**src/rtl/alu_cmd_ctrl.sv**
```systemverilog
// alu_cmd_ctrl: command-side controller for the 16-bit registered ALU.
// Takes one command at a time over a valid/ready channel, drives the ALU,
// collects its flags and registered result, and returns them over a
// valid/ready response channel. A divide with B == 0 is answered locally
// so the ALU never sees that case.
module alu_cmd_ctrl #(
   parameter logic [15:0] DIV0_VALUE = 16'hFFFF,
   parameter int unsigned CNT_W      = 8
) (
   input  logic             clk,
   input  logic             rst,
   input  logic             CMD_VALID,
   output logic             CMD_READY,
   input  logic [3:0]       CMD_FUN,
   input  logic [15:0]      CMD_A,
   input  logic [15:0]      CMD_B,
   output logic             RSP_VALID,
   input  logic             RSP_READY,
   output logic [15:0]      RSP_DATA,
   output logic [4:0]       RSP_FLAGS,
   output logic             RSP_ERR,
   output logic [CNT_W-1:0] CMD_COUNT,
   output logic [15:0]      ALU_A,
   output logic [15:0]      ALU_B,
   output logic [3:0]       ALU_FUN,
   input  logic [15:0]      ALU_OUT,
   input  logic             Arith_Flag,
   input  logic             Carry_Flag,
   input  logic             Logic_Flag,
   input  logic             CMP_Flag,
   input  logic             Shift_Flag
);

   typedef enum logic [1:0] {
      S_IDLE,
      S_ISSUE,
      S_CAPTURE,
      S_RESP
   } state_t;

   localparam logic [3:0] FUN_IDLE = 4'b1111;
   localparam logic [3:0] FUN_DIV  = 4'b0011;

   state_t             r_state;
   logic [15:0]        r_alu_a;
   logic [15:0]        r_alu_b;
   logic [3:0]         r_alu_fun;
   logic               r_rsp_valid;
   logic [15:0]        r_rsp_data;
   logic [4:0]         r_rsp_flags;
   logic               r_rsp_err;
   logic [CNT_W-1:0]   r_cmd_count;

   logic               w_div0;
   logic [4:0]         w_flags;

   assign w_div0  = (CMD_FUN == FUN_DIV) && (CMD_B == 16'h0000);
   assign w_flags = {Arith_Flag, Carry_Flag, Logic_Flag, CMP_Flag, Shift_Flag};

   // Command sequencing: accept, issue to ALU, capture result, hold response
   always_ff @(posedge clk or posedge rst) begin
      if (rst) begin
         r_state     <= S_IDLE;
         r_alu_a     <= '0;
         r_alu_b     <= '0;
         r_alu_fun   <= FUN_IDLE;
         r_rsp_valid <= 1'b0;
         r_rsp_data  <= '0;
         r_rsp_flags <= '0;
         r_rsp_err   <= 1'b0;
         r_cmd_count <= '0;
      end else begin
         case (r_state)
            S_IDLE: begin
               if (CMD_VALID) begin
                  r_alu_a <= CMD_A;
                  r_alu_b <= CMD_B;
                  if (w_div0) begin
                     // ALU function select stays idle: the trap is answered here
                     r_rsp_data  <= DIV0_VALUE;
                     r_rsp_flags <= '0;
                     r_rsp_err   <= 1'b1;
                     r_rsp_valid <= 1'b1;
                     r_state     <= S_RESP;
                  end else begin
                     r_alu_fun <= CMD_FUN;
                     r_rsp_err <= 1'b0;
                     r_state   <= S_ISSUE;
                  end
               end
            end
            S_ISSUE: begin
               // Flags are combinational from the now-stable ALU inputs;
               // the ALU registers its result on this same edge.
               r_rsp_flags <= w_flags;
               r_state     <= S_CAPTURE;
            end
            S_CAPTURE: begin
               r_rsp_data  <= ALU_OUT;
               r_alu_fun   <= FUN_IDLE;
               r_rsp_valid <= 1'b1;
               r_state     <= S_RESP;
            end
            S_RESP: begin
               if (RSP_READY) begin
                  r_rsp_valid <= 1'b0;
                  r_cmd_count <= r_cmd_count + 1'b1;
                  r_state     <= S_IDLE;
               end
            end
            default: begin
               r_state <= S_IDLE;
            end
         endcase
      end
   end

   // Ready is withheld combinationally while reset is asserted
   always_comb begin
      CMD_READY = (r_state == S_IDLE) && !rst;
   end

   assign ALU_A     = r_alu_a;
   assign ALU_B     = r_alu_b;
   assign ALU_FUN   = r_alu_fun;
   assign RSP_VALID = r_rsp_valid;
   assign RSP_DATA  = r_rsp_data;
   assign RSP_FLAGS = r_rsp_flags;
   assign RSP_ERR   = r_rsp_err;
   assign CMD_COUNT = r_cmd_count;

endmodule

```
**config.mk**
```make
export PLATFORM = ihp-sg13g2
export DESIGN_NAME = alu_cmd_ctrl
export DESIGN_NICKNAME = d
export VERILOG_FILES = /design/src/rtl/alu_cmd_ctrl.sv
export SDC_FILE = /design/constraint.sdc
export NUM_CORES = 1
export LEC_CHECK = 0
export BUFFER_PORTS_ARGS = -buffer_cell sg13g2_buf_4
export CAP_MARGIN = 20
export CORE_ASPECT_RATIO = 0.8
export CORE_UTILIZATION = 40
export CTS_BUF_LIST = sg13g2_buf_16
export CTS_CLUSTER_DIAMETER = 60
export DETAILED_ROUTE_END_ITERATION = 7
export PLACE_DENSITY = 0.69
export SYNTH_ARGS = -nofsm -noshare
export SYNTH_HDL_FRONTEND = slang
export SYNTH_SLANG_ARGS = --single-unit
```
**constraint.sdc**
```tcl
create_clock -name clk -period 4.2 [get_ports clk]
set_clock_uncertainty 0.05 [all_clocks]
set_input_delay 0 -clock clk [delete_from_list [all_inputs] [get_ports clk]]
set_output_delay 0 -clock clk [all_outputs]
set_load 0.005 [all_outputs]
```
**Yosys cells after proc, flatten, opt, wreduce, memory -nomap -nowiden**

Index checks and enable logic that the tools add are counted.

- Word-level logic and storage cells: 51
- Bits of input ports: 61
- Register bits: 69

- Reductions and logical operators: 15
- Muxes and demuxes: 18
- Equality and inequality tests: 8
- $add $sub $neg: 1

Operator list:

| kind | count |
|---|---|
| two-way mux 16 bit | 2 |
| one-hot mux 16 bit (2 select lines) | 1 |
| zero test 16 bit | 1 |
| two-way mux 5 bit | 2 |
| one-hot mux 5 bit (2 select lines) | 1 |
| AND reduction 3 bit | 3 |
| adder 8 x 1 -> 8 bit, second input constant | 1 |
| two-way mux 4 bit | 2 |
| != test 2 bit, second input constant | 4 |
| one-hot mux 2 bit (4 select lines) | 1 |
| one-hot mux 4 bit (2 select lines) | 1 |
| two-way mux 2 bit | 3 |
| AND reduction 2 bit | 3 |
| equality test 2 bit, second input constant | 2 |
| equality test 4 x 2 -> 1 bit, second input constant | 1 |
| two-way mux 1 bit | 4 |
| AND reduction 4 bit | 1 |
| nonzero test 2 bit | 2 |
| one-hot mux 1 bit (3 select lines) | 1 |
| nonzero test 3 bit | 1 |
| equality test 2 x 1 -> 1 bit, second input constant | 1 |
| logical AND 1 bit | 2 |
| zero test 2 bit | 1 |
| zero test 1 bit | 1 |

**Depth between registers and ports, before layout**

Gate-level depths: netlist of run 1.

- Depth in word-level cells: 5
- Depth in mapped cells: 7

**Least setup slack after synthesis of run 1**

Ideal clock, no wire load.

- Kind: register to register
- From: register r_state[1]
- To: register r_alu_b[0] (netlist: ALU_B[0])
- Setup slack: 3.111 ns
- Data arrival time: 0.916 ns
- Cell stages (with the launch flop): 7
- Clock period less this slack: 1.089 ns
- Required time: 4.027 ns
- Path through: dfrbpq_1 -> buf_2 -> inv_1 -> nand3_1 -> buf_1 -> buf_2 -> mux2_2

- Cells in the longest elaborated chain, start to end: 2

Ends and longest elaborated chain:

| element | line | source |
|---|---|---|
| start: declaration | 44 | `state_t r_state;` |
| start signal: assignment | 63 | `r_state <= S_IDLE;` |
| start signal: assignment | 84 | `r_state <= S_RESP;` |
| start signal: assignment | 88 | `r_state <= S_ISSUE;` |
| zero test 2 bit | 73 | `case (r_state)` |
| AND reduction 2 bit (no source line) | n/a |  |
| end signal: assignment | 65 | `r_alu_b <= '0;` |
| end signal: assignment | 77 | `r_alu_b <= CMD_B;` |
| end: declaration | 46 | `logic [15:0] r_alu_b;` |

Every way passes these cells.
A chain may end at the register's enable or synchronous reset.

**Worst setup path after layout of run 1**

- From: input CMD_B[0]
- To: register r_rsp_data[2] (netlist: RSP_DATA[2])

- Cells in the longest elaborated chain, start to end: 4

Ends and longest elaborated chain:

| element | line | source |
|---|---|---|
| start: declaration | 16 | `input logic [15:0] CMD_B,` |
| zero test 16 bit | 57 | `assign w_div0 = (CMD_FUN == FUN_DIV) && (CMD_B == 16'h0000);` |
| logical AND 1 bit | 57 |  |
| != test 2 bit (no source line) | n/a |  |
| AND reduction 3 bit (no source line) | n/a |  |
| end signal: assignment | 68 | `r_rsp_data <= '0;` |
| end signal: assignment | 80 | `r_rsp_data <= DIV0_VALUE;` |
| end signal: assignment | 99 | `r_rsp_data <= ALU_OUT;` |
| end: declaration | 49 | `logic [15:0] r_rsp_data;` |

Every way passes these cells.

==> results.cfg, run 1 <==
[synthesis]
muxShareOfSynthArea_pct = 11.3
synth_cells = 235
syn_nets = 296
ys_warn_count = 1
yosysTopAreaCell = dfrbpq_1
netlist.area_leader.share_pct = 65.4
synth_comb_area_leader = multiplexers
ys.flop_type = dfrbpq_1
syn-mean-instance-area_um2 = 22.0
synth_simple_gate_area_share_pct = 11.0
syn_area_um2 = 5170
yosysMostFrequentCell = dfrbpq_1
yosys-top-cells-area = dfrbpq_1 (65%), mux2_1 (11%), a21oi_1 (3.0%)
ys_ff_latch = 69
synth_compound_area_share_pct = 5.79
synth_common_cells = dfrbpq_1 (69), mux2_1 (31), inv_1 (25)
synth-xor-area-share_pct = 2.25
synthDistinctLibCells = 25
ys_seq_area_share_pct = 65.4

[sta]
rsz0062_at_grt = no
fin_hold_ws_ns = 0.0192
setup_ws_ns = 2.64
fin_crit_sh_pct = 37.1
min_period_ns = 1.56
tns_ns = 0
relSlewSlack_pct = 85.8
max_freq_mhz = 642
hold_viol = 0
final_max_slew_viol_count = 0
finalSetupViolCount = 0
drv_fanout = 1
worst_pin_slew_ns = 0.355

[global_route]
gr-usage-metal3_pct = 12.9
gr-usage-all-layers_pct = 7.88
first_global_vias = 2684
grt_max_degree = 17
grt_pass1_wl_mm = 18.9
grt-busiest-layer = Metal2
antenna_found_initial = 0
gr-total-overflow = 0
metal4_usage_pct = 0
use_metal2_pct = 19.4

[clock_tree]
cts_buffers = 17
postCtsSetupBuffers = 0
cts.sinks = 69
clkLatencyLatePin_ns = 0.20
cts_root_buf = buf_16
ctsHtreeMaxLevel = 4
cts_resized = 0
clkSlewWorstSetupHoldPaths_ns = 0.02
clockBufferDepth = 2
cts_tree = done

[worst_setup_path]
crit_chain = dlygate4sd3_1 > buf_4 > nor4_2 > nand4_1 > nor3_2 > o21ai_1 > buf_1 > buf_1 > a21oi_1
r2r_slack_ns = 2.75
reg2reg_from = r_state[1]
crit_path_frequent_cell = buf_1
slowest_delay_ns = 0.37
reg2regPathDepth = 5
end_kind = register
crit_end = RSP_DATA[2]
crit_cells = 9
critPathKind = input port to register
critical_path.max_fanout = 7
cp_num_buf_inv = 4
cp_data_arrival_time_ns = 1.59
cp_top_family = buffers and inverters
cpMaxStageDelayCell = dlygate4sd3_1
setup.worst_path.start = CMD_B[0]
worst_setup_path_start_kind = input port
required_ns = 4.23
timing.rr.end = ALU_B[0]

[routing]
vias_per_cell = 5.23
ant_nets = 0
drtPass1Iterations = 4
wl_per_cell_um = 26.9
totalWireLength_mm = 12.4
route.detailed.drc = 0
drt_iter0_markers = 70
vias = 2412

[job]
max_cap_viol_count = 0

[final_layout]
layout-drive-gt1-share_pct = 32.3
final_cell_area_um2 = 8880
final_core_util_pct = 71.3
fin_cells = 461
diodes = 0
nNetsFinal = 513
syn_to_final_growth_pct = 71.9

[floorplanning]
core_um2 = 12500
fp.dieH_um = 137
rows = 26
initial_utilization_pct = 41.5
taps = 0
die_area_um2 = 22100
io-pin-count = 129
die_w_um = 162

[power]
swShare_pct = 20.7
p_seq_share_pct = 47.3
leakage_nw = 330
pwr-share-comb_pct = 25.5
switching_power_mw = 0.624
intPower_mw = 2.39
clkPwrFrac_pct = 27.2
irDropWorstVdd_mv = 8.52
p_per_area_nw_per_um2 = 340
total_power_mw = 3.02

[min_path]
hp-class = input port to register

[run_status]
failed_checks = max-fanout violations
status = finished, violations left

[place]
portBuffers = 128
gp_congestion = 0.562
dpl-instance-area_um2 = 7090
placedCellCount = 374
dp_hpwl_mm = 9.00
pre_cts_ws_ns = 2.73
-- worst min-delay path by stage --
stage	start	endpoint	slack, ns	depth (start not counted)
CTS	CMD_FUN[0]	ALU_FUN[0]	0.007	3
finish	CMD_FUN[0]	ALU_FUN[0]	0.02	3
floorplan	rst	CMD_READY	-0.02	1
global placement	RSP_READY	r_state[0]	0.11	2
detailed placement	RSP_READY	r_state[0]	0.12	2
global route	CMD_FUN[0]	ALU_FUN[0]	0.03	3
-- logic make-up (layout without fill, tap and decap cells) --
group | count (synthesis) | after routing
simple gates | 62 | 62
mux | 32 | 32
buf+inv | 34 | 260
xor+xnor | 8 | 8
compound gates | 30 | 30
flops | 69 | 69
-- worst reg2reg max path, stage delays in order (launching register included) --
cell and delay (ns):
dfrbpq_1 0.17, inv_1 0.11, nand3_1 0.33, buf_1 0.25
buf_1 0.23, mux2_2 0.19
-- cells in the final DEF (no fill, tap or decap), types with 6 or more instances in the layout --
cell / instances
a21o_1: 7
a21oi_1: 17
and2_1: 6
buf_1: 20
buf_16: 17
buf_4: 128
dfrbpq_1: 69
dlygate4sd3_1: 59
inv_1: 36
mux2_1: 31
nand2_1: 10
nand3_1: 11
nor2_1: 21
-- registers in the layout, indices dropped and copies added, names as in the netlist --
signal / flops
r_state: 2
CMD_COUNT: 8
RSP_DATA: 16
RSP_VALID: 1
ALU_FUN: 4
RSP_FLAGS: 5
ALU_A: 16
RSP_ERR: 1
ALU_B: 16
-- metal layers --
| layer | routed length [µm] | vias to the layer above |
|---|---|---|
| Metal2 | 6520 | 1117 |
| Metal3 | 5800 | 12 |
| Metal5 | 0 | - |
| Metal4 | 95 | 0 |
| Metal1 | - | 1283 |
-- cell type report --
type / count / area, µm²
Fill cell: 494 / 3570
Sequential cell: 69 / 3380
Inverter: 25 / 136
Clock inverter: 11 / 59.9
Timing Repair Buffer: 207 / 2970
Multi-Input combinational cell: 132 / 1570
Clock buffer: 17 / 771
-- power groups by stage --
stage / clock network [mW] / registers [mW] / logic [mW]
2_1_floorplan: 0 / 1.41 / 0.276
3_3_place_gp: 0 / 1.43 / 0.718
3_5_place_dp: 0 / 1.43 / 0.729
4_1_cts: 0.829 / 1.43 / 0.776
5_1_grt: 0.857 / 1.46 / 0.836
6_report: 0.820 / 1.43 / 0.769
-- repair_timing --
action / CTS / global route
hold buffers: 59 / 0
endpoints found under the hold margin: 61 / 0
endpoints found under the setup margin: 0 / 0
Note: power is estimated with default switching activity, not from simulation.
==> inputs of run 2 (changes only) <==
==> constraint.sdc (replaced) <==
create_clock -name clk -period 1.5 [get_ports clk]
set_clock_uncertainty 0.05 [all_clocks]
set_input_delay 0 -clock clk [delete_from_list [all_inputs] [get_ports clk]]
set_output_delay 0 -clock clk [all_outputs]
set_load 0.005 [all_outputs]
==> run 2 against run 1 <==
  * The flow still finishes with violations (max-fanout violations)
  * Die area unchanged
  * Cell count up 3.3%
  * Sequential power increased to 2.8 times the previous value
  * Critical path type unchanged
  * Critical endpoint is now RSP_DATA[14]
  * Largest cell class unchanged
==> results.cfg, run 2 (synthesized netlist as in run 1, its figures left out) <==
[run_status]
status = finished, violations left
failed_checks = max-fanout violations

[routing]
wl_per_cell_um = 26.4
dr_wl_metal4_um = 112
route.metal3.wl_mm = 5.74
vias = 2395
route.detailed.drc = 0
drt_iter0_markers = 68
totalWireLength_mm = 12.6
drtPass1Iterations = 4
vias_per_cell = 5.03
ant_nets = 0
wl_metal2_mm = 6.70

[clock_tree]
clkLatencyLatePin_ns = 0.21
cts_tree = done
cts_buffers = 17
clkSlewWorstSetupHoldPaths_ns = 0.02
ctsHtreeMaxLevel = 4
cts.sinks = 69
clockBufferDepth = 2
cts_root_buf = buf_16

[min_path]
hp-class = input port to register
worstHoldEndpoint = ALU_FUN[2]
hold_path_depth = 3
hold_start = CMD_FUN[2]

[worst_setup_path]
r2r_slack_ns = 0.29
cp_data_arrival_time_ns = 1.45
critical_path.max_fanout = 6
reg2reg_from = r_state[1]
timing.rr.end = CMD_COUNT[7]
reg2regPathDepth = 5
required_ns = 1.53
setup.worst_path.start = CMD_B[0]
worst_setup_path_start_kind = input port
critPathKind = input port to register
end_kind = register

[power]
pwr-share-comb_pct = 25.5
intPower_mw = 6.73
leakage_nw = 320
p_seq_share_pct = 47.3
total_power_mw = 8.47
clkPwrFrac_pct = 27.2
irDropWorstVdd_mv = 28.9
switching_power_mw = 1.75
p_per_area_nw_per_um2 = 943
swShare_pct = 20.6

[sta]
max_freq_mhz = 706
worst_pin_slew_ns = 0.282
relSlewSlack_pct = 88.7
final_max_slew_viol_count = 0
drv_fanout = 1
fin_crit_sh_pct = 94.5
min_period_ns = 1.42
finalSetupViolCount = 0
hold_viol = 0
tns_ns = 0

[floorplanning]
io-pin-count = 129
die_w_um = 162
core_um2 = 12500
rows = 26
fp.dieH_um = 137
taps = 0
die_area_um2 = 22100
initial_utilization_pct = 41.5

[place]
dp_hpwl_mm = 9.22
dpl-instance-area_um2 = 7150
gp_congestion = 0.556
portBuffers = 128

[global_route]
grt_max_degree = 17
grt_pass1_wl_mm = 19.3
gr-usage-all-layers_pct = 7.99
antenna_found_initial = 0
first_global_vias = 2756
gr-total-overflow = 0

[final_layout]
nNetsFinal = 528
final_cell_area_um2 = 8980
mostFrequentLayoutCell = buf_4
diodes = 0
syn_to_final_growth_pct = 73.9
seqCellArea_um2 = 3380
fillerInstances = 502
layout-drive-gt1-share_pct = 31.7
final_cell_mix = buf_4 (128), dfrbpq_1 (69), dlygate4sd3_1 (58)
multi_input_area_um2 = 1570

[job]
max_cap_viol_count = 0
[run 2: cell count changes in the layout (fill, tap and decap cells not counted)]
cell,before,now
buf_2,0,2
dlygate4sd3_1,59,58
buf_1,20,34
[run 2: worst max-delay path by stage]
| stage | endpoint | slack (ns) | cells past startpoint |
|---|---|---|---|
| 6_report | RSP_DATA[14] | 0.08 | 10 |
| 4_1_cts | RSP_DATA[4] | 0.02 | 8 |
| 2_1_floorplan | ALU_A[0] | 0.04 | 1 |
| 3_3_place_gp | RSP_DATA[3] | 0.23 | 7 |
| 3_5_place_dp | RSP_DATA[2] | 0.18 | 7 |
| 5_1_grt | RSP_DATA[14] | -0.01 | 10 |
[run 2: area by class of cell]
| cell class | instances | area share, % |
|---|---|---|
| clock buffer | 17 | 8.58 |
| clock inverter | 11 | 0.666 |
| inverter | 25 | 1.51 |
| multi-input combinational | 132 | 17.4 |
| sequential | 69 | 37.6 |
| timing repair buffer | 222 | 34.2 |
[run 2: critical path, cell delays in order]
cell	delay [ns]
dlygate4sd3_1	0.38
buf_4	0.09
nor4_2	0.13
nand4_1	0.14
buf_2	0.12
nor3_2	0.13
o21ai_1	0.17
buf_1	0.12
buf_1	0.09
a21oi_1	0.09
[run 2: what timing repair did]
action,4_1_cts,5_1_grt
endpoints found under the hold margin,59,0
setup endpoints to repair,0,11
setup buffers,0,7
resized for setup,0,1
hold buffers,58,0
[run 2: routing by layer]
layer / up-vias / global-route usage, % / share of wire, %
Metal2: 1062 / 19.5 / 53
Metal5: - / 0 / 0
Metal3: 15 / 13.2 / 46
Metal4: 0 / 0 / 0.89
Metal1: 1318 / - / -
[run 2: power by group through the flow]
stage | registers (mW) | logic, mW | clock network [mW]
global placement | 4.02 | 2.02 | 0
global route | 4.08 | 2.37 | 2.41
detailed placement | 4.02 | 2.04 | 0
CTS | 4.02 | 2.16 | 2.33
finish | 4.01 | 2.16 | 2.30
floorplan | 3.95 | 0.772 | 0
[run 2: metrics by stage]
| step | cells | util, % | setup slack, ns | hold WS (ns) |
|---|---|---|---|---|
| 5_1_grt | 476 | 72.1 | -0.0117 | 0.0130 |
| 4_1_cts | 469 | 71.7 | 0.0224 | 0.000745 |
| 3_5_place_dp | 383 | 57.4 | 0.184 | 0.125 |
| 3_3_place_gp | 383 | 57.4 | 0.232 | 0.114 |
| 6_report | 476 | 72.1 | 0.0831 | 0.0103 |
| 2_1_floorplan | 235 | - | 0.0378 | -0.0228 |
==> inputs of run 3 (changes only) <==
--- a/config.mk
+++ b/config.mk
@@ -7,12 +7,16 @@
 export LEC_CHECK = 0
 export BUFFER_PORTS_ARGS = -buffer_cell sg13g2_buf_4
 export CAP_MARGIN = 20
+export CELL_PAD_IN_SITES_DETAIL_PLACEMENT = 0
+export CELL_PAD_IN_SITES_GLOBAL_PLACEMENT = 1
 export CORE_ASPECT_RATIO = 0.8
-export CORE_UTILIZATION = 40
+export CORE_UTILIZATION = 39
 export CTS_BUF_LIST = sg13g2_buf_16
 export CTS_CLUSTER_DIAMETER = 60
 export DETAILED_ROUTE_END_ITERATION = 7
-export PLACE_DENSITY = 0.69
+export PLACE_DENSITY_LB_ADDON = 0.1
+export SETUP_SLACK_MARGIN = 0.5
 export SYNTH_ARGS = -nofsm -noshare
 export SYNTH_HDL_FRONTEND = slang
 export SYNTH_SLANG_ARGS = --single-unit
+export TNS_END_PERCENT = 1
==> run 3 against run 2 <==
  * The flow still finishes with violations (max-fanout violations)
  * First-iteration DRC count increased by 32%
  * Global-route usage decreased by 0.26 points
  * Non-clock buffer count increased by 2
  * Critical path depth decreased by 1
  * Critical endpoint is now ALU_FUN[0]
  * Largest cell class unchanged
  * Largest power group unchanged
  * Highest routed layer is now Metal5
==> results.cfg, run 3 (synthesized netlist as in run 1, its figures left out) <==
[floorplanning]
io-pin-count = 129
die_area_um2 = 22600
core_um2 = 12600
initial_utilization_pct = 41.0
die_w_um = 164
rows = 26
taps = 0
fp.dieH_um = 138

[power]
irDropWorstVdd_mv = 9.29
switching_power_mw = 1.76
swShare_pct = 20.6
intPower_mw = 6.76
p_per_area_nw_per_um2 = 937
pwr-share-comb_pct = 25.9
p_seq_share_pct = 47.1
clkPwrFrac_pct = 27.0
leakage_nw = 325

[clock_tree]
clkSlewWorstSetupHoldPaths_ns = 0.02
clkLatencyLatePin_ns = 0.20
ctsHtreeMaxLevel = 4
clockBufferDepth = 2
cts_root_buf = buf_16
cts_buffers = 17
cts_tree = done
cts.sinks = 69

[final_layout]
syn_to_final_growth_pct = 75.9
mostFrequentLayoutCell = buf_4
layout-drive-gt1-share_pct = 35.6
seqCellArea_um2 = 3380
diodes = 0
nNetsFinal = 530
multi_input_area_um2 = 1590
fillerInstances = 517
final_cell_mix = buf_4 (131), dfrbpq_1 (67), dlygate4sd3_1 (60)

[routing]
totalWireLength_mm = 12.5
drtPass1Iterations = 4
wl_per_cell_um = 26.1
vias_per_cell = 5.14
drt_iter0_markers = 90
vias = 2459
ant_nets = 0
route.detailed.drc = 0

[sta]
rsz0062_at_grt = yes
drv_fanout = 1
final_max_slew_viol_count = 0
fin_crit_sh_pct = 66.4
min_period_ns = 0.996
tns_ns = 0
fin_hold_ws_ns = 0.0185
hold_viol = 0
worst_pin_slew_ns = 0.239
relSlewSlack_pct = 90.5
finalSetupViolCount = 0
max_freq_mhz = 1000

[global_route]
antenna_found_initial = 0
grt_pass1_wl_mm = 19.1
gr-total-overflow = 0
first_global_vias = 2685
grt_max_degree = 17
gr-usage-all-layers_pct = 7.73

[run_status]
failed_checks = max-fanout violations
status = finished, violations left

[worst_setup_path]
cp_data_arrival_time_ns = 1.03
critical_path.max_fanout = 8
end_kind = register
worst_setup_path_start_kind = input port
required_ns = 1.53
critPathKind = input port to register

[place]
gp_congestion = 0.535
portBuffers = 128
dp_hpwl_mm = 9.08

[min_path]
hp-class = input port to register

[job]
max_cap_viol_count = 0
run 3: cell count changes in the layout (fill, tap and decap cells not counted):
cell,previous run,this run
buf_1,34,24
buf_2,2,8
buf_4,128,131
buf_8,0,1
dfrbpq_1,69,67
dfrbpq_2,0,2
dlygate4sd3_1,58,60
inv_1,36,34
inv_2,0,2
nand2_1,10,7
nand2_2,0,3
nor2_1,21,19
nor2_2,0,2
run 3: critical path, cell delays in order:
cell and delay, ns:
buf_4 0.06, nor4_2 0.15, nand4_1 0.15, buf_2 0.12
buf_1 0.08, o21ai_1 0.10, buf_1 0.17, or3_1 0.12
nand3_1 0.08
run 3: worst paths after layout:
check                      slack (ns)  depth (start not counted)         from      endpoint
setup / recovery                 0.50                          9    CMD_B[12]    ALU_FUN[0]
setup reg to reg                 0.51                          6   r_state[1]  CMD_COUNT[7]
hold / removal                   0.02                          3    RSP_READY     RSP_VALID
min in group asynchronous        0.16                          3          rst  CMD_COUNT[0]
max in group asynchronous        0.87                          4          rst      ALU_A[3]
hold reg to reg                  0.24                          2  RSP_DATA[7]   RSP_DATA[7]
run 3: per-stage QoR:
step / util [%] / setup WS (ns) / power, mW / cell area [µm²] / cells
CTS: 71.3 / 0.476 / 8.52 / 8990 / 469
finish: 72.2 / 0.504 / 8.52 / 9090 / 478
global placement: 56.5 / 0.260 / 6.03 / 7120 / 378
floorplan: - / 0.411 / 4.71 / 5170 / 235
global route: 72.2 / 0.406 / 8.92 / 9090 / 478
detailed placement: 56.5 / 0.222 / 6.06 / 7120 / 378
run 3: per-layer routing:
layer   wire, µm  track usage, %  up-vias
Metal2      6690            19.1     1092
Metal3      5630            12.4       28
Metal4       163               0        3
Metal5        19               0        -
Metal1         -               -     1336
run 3: repair_timing:
item / in CTS / in global routing
hold buffers: 60 / 0
resized for setup: 12 / 9
pin swaps: 3 / 7
setup buffers: 3 / 9
hold endpoints to repair: 59 / 0
endpoints found under the setup margin: 40 / 45
run 3: cell type report:
cell class | instances | share of cell area [%]
clock inverters | 11 | 0.659
flip-flops and latches | 69 | 37.2
repair buffers | 224 | 34.7
clock buffers | 17 | 8.48
multi-input cells | 132 | 17.4
inverters | 25 | 1.54
run 3: power groups by stage:
stage | registers [mW] | clock network [mW] | logic (mW)
2_1_floorplan | 3.94 | 0 | 0.772
3_5_place_dp | 4.02 | 0 | 2.04
5_1_grt | 4.09 | 2.41 | 2.41
4_1_cts | 4.02 | 2.33 | 2.17
6_report | 4.01 | 2.30 | 2.21
3_3_place_gp | 4.01 | 0 | 2.02
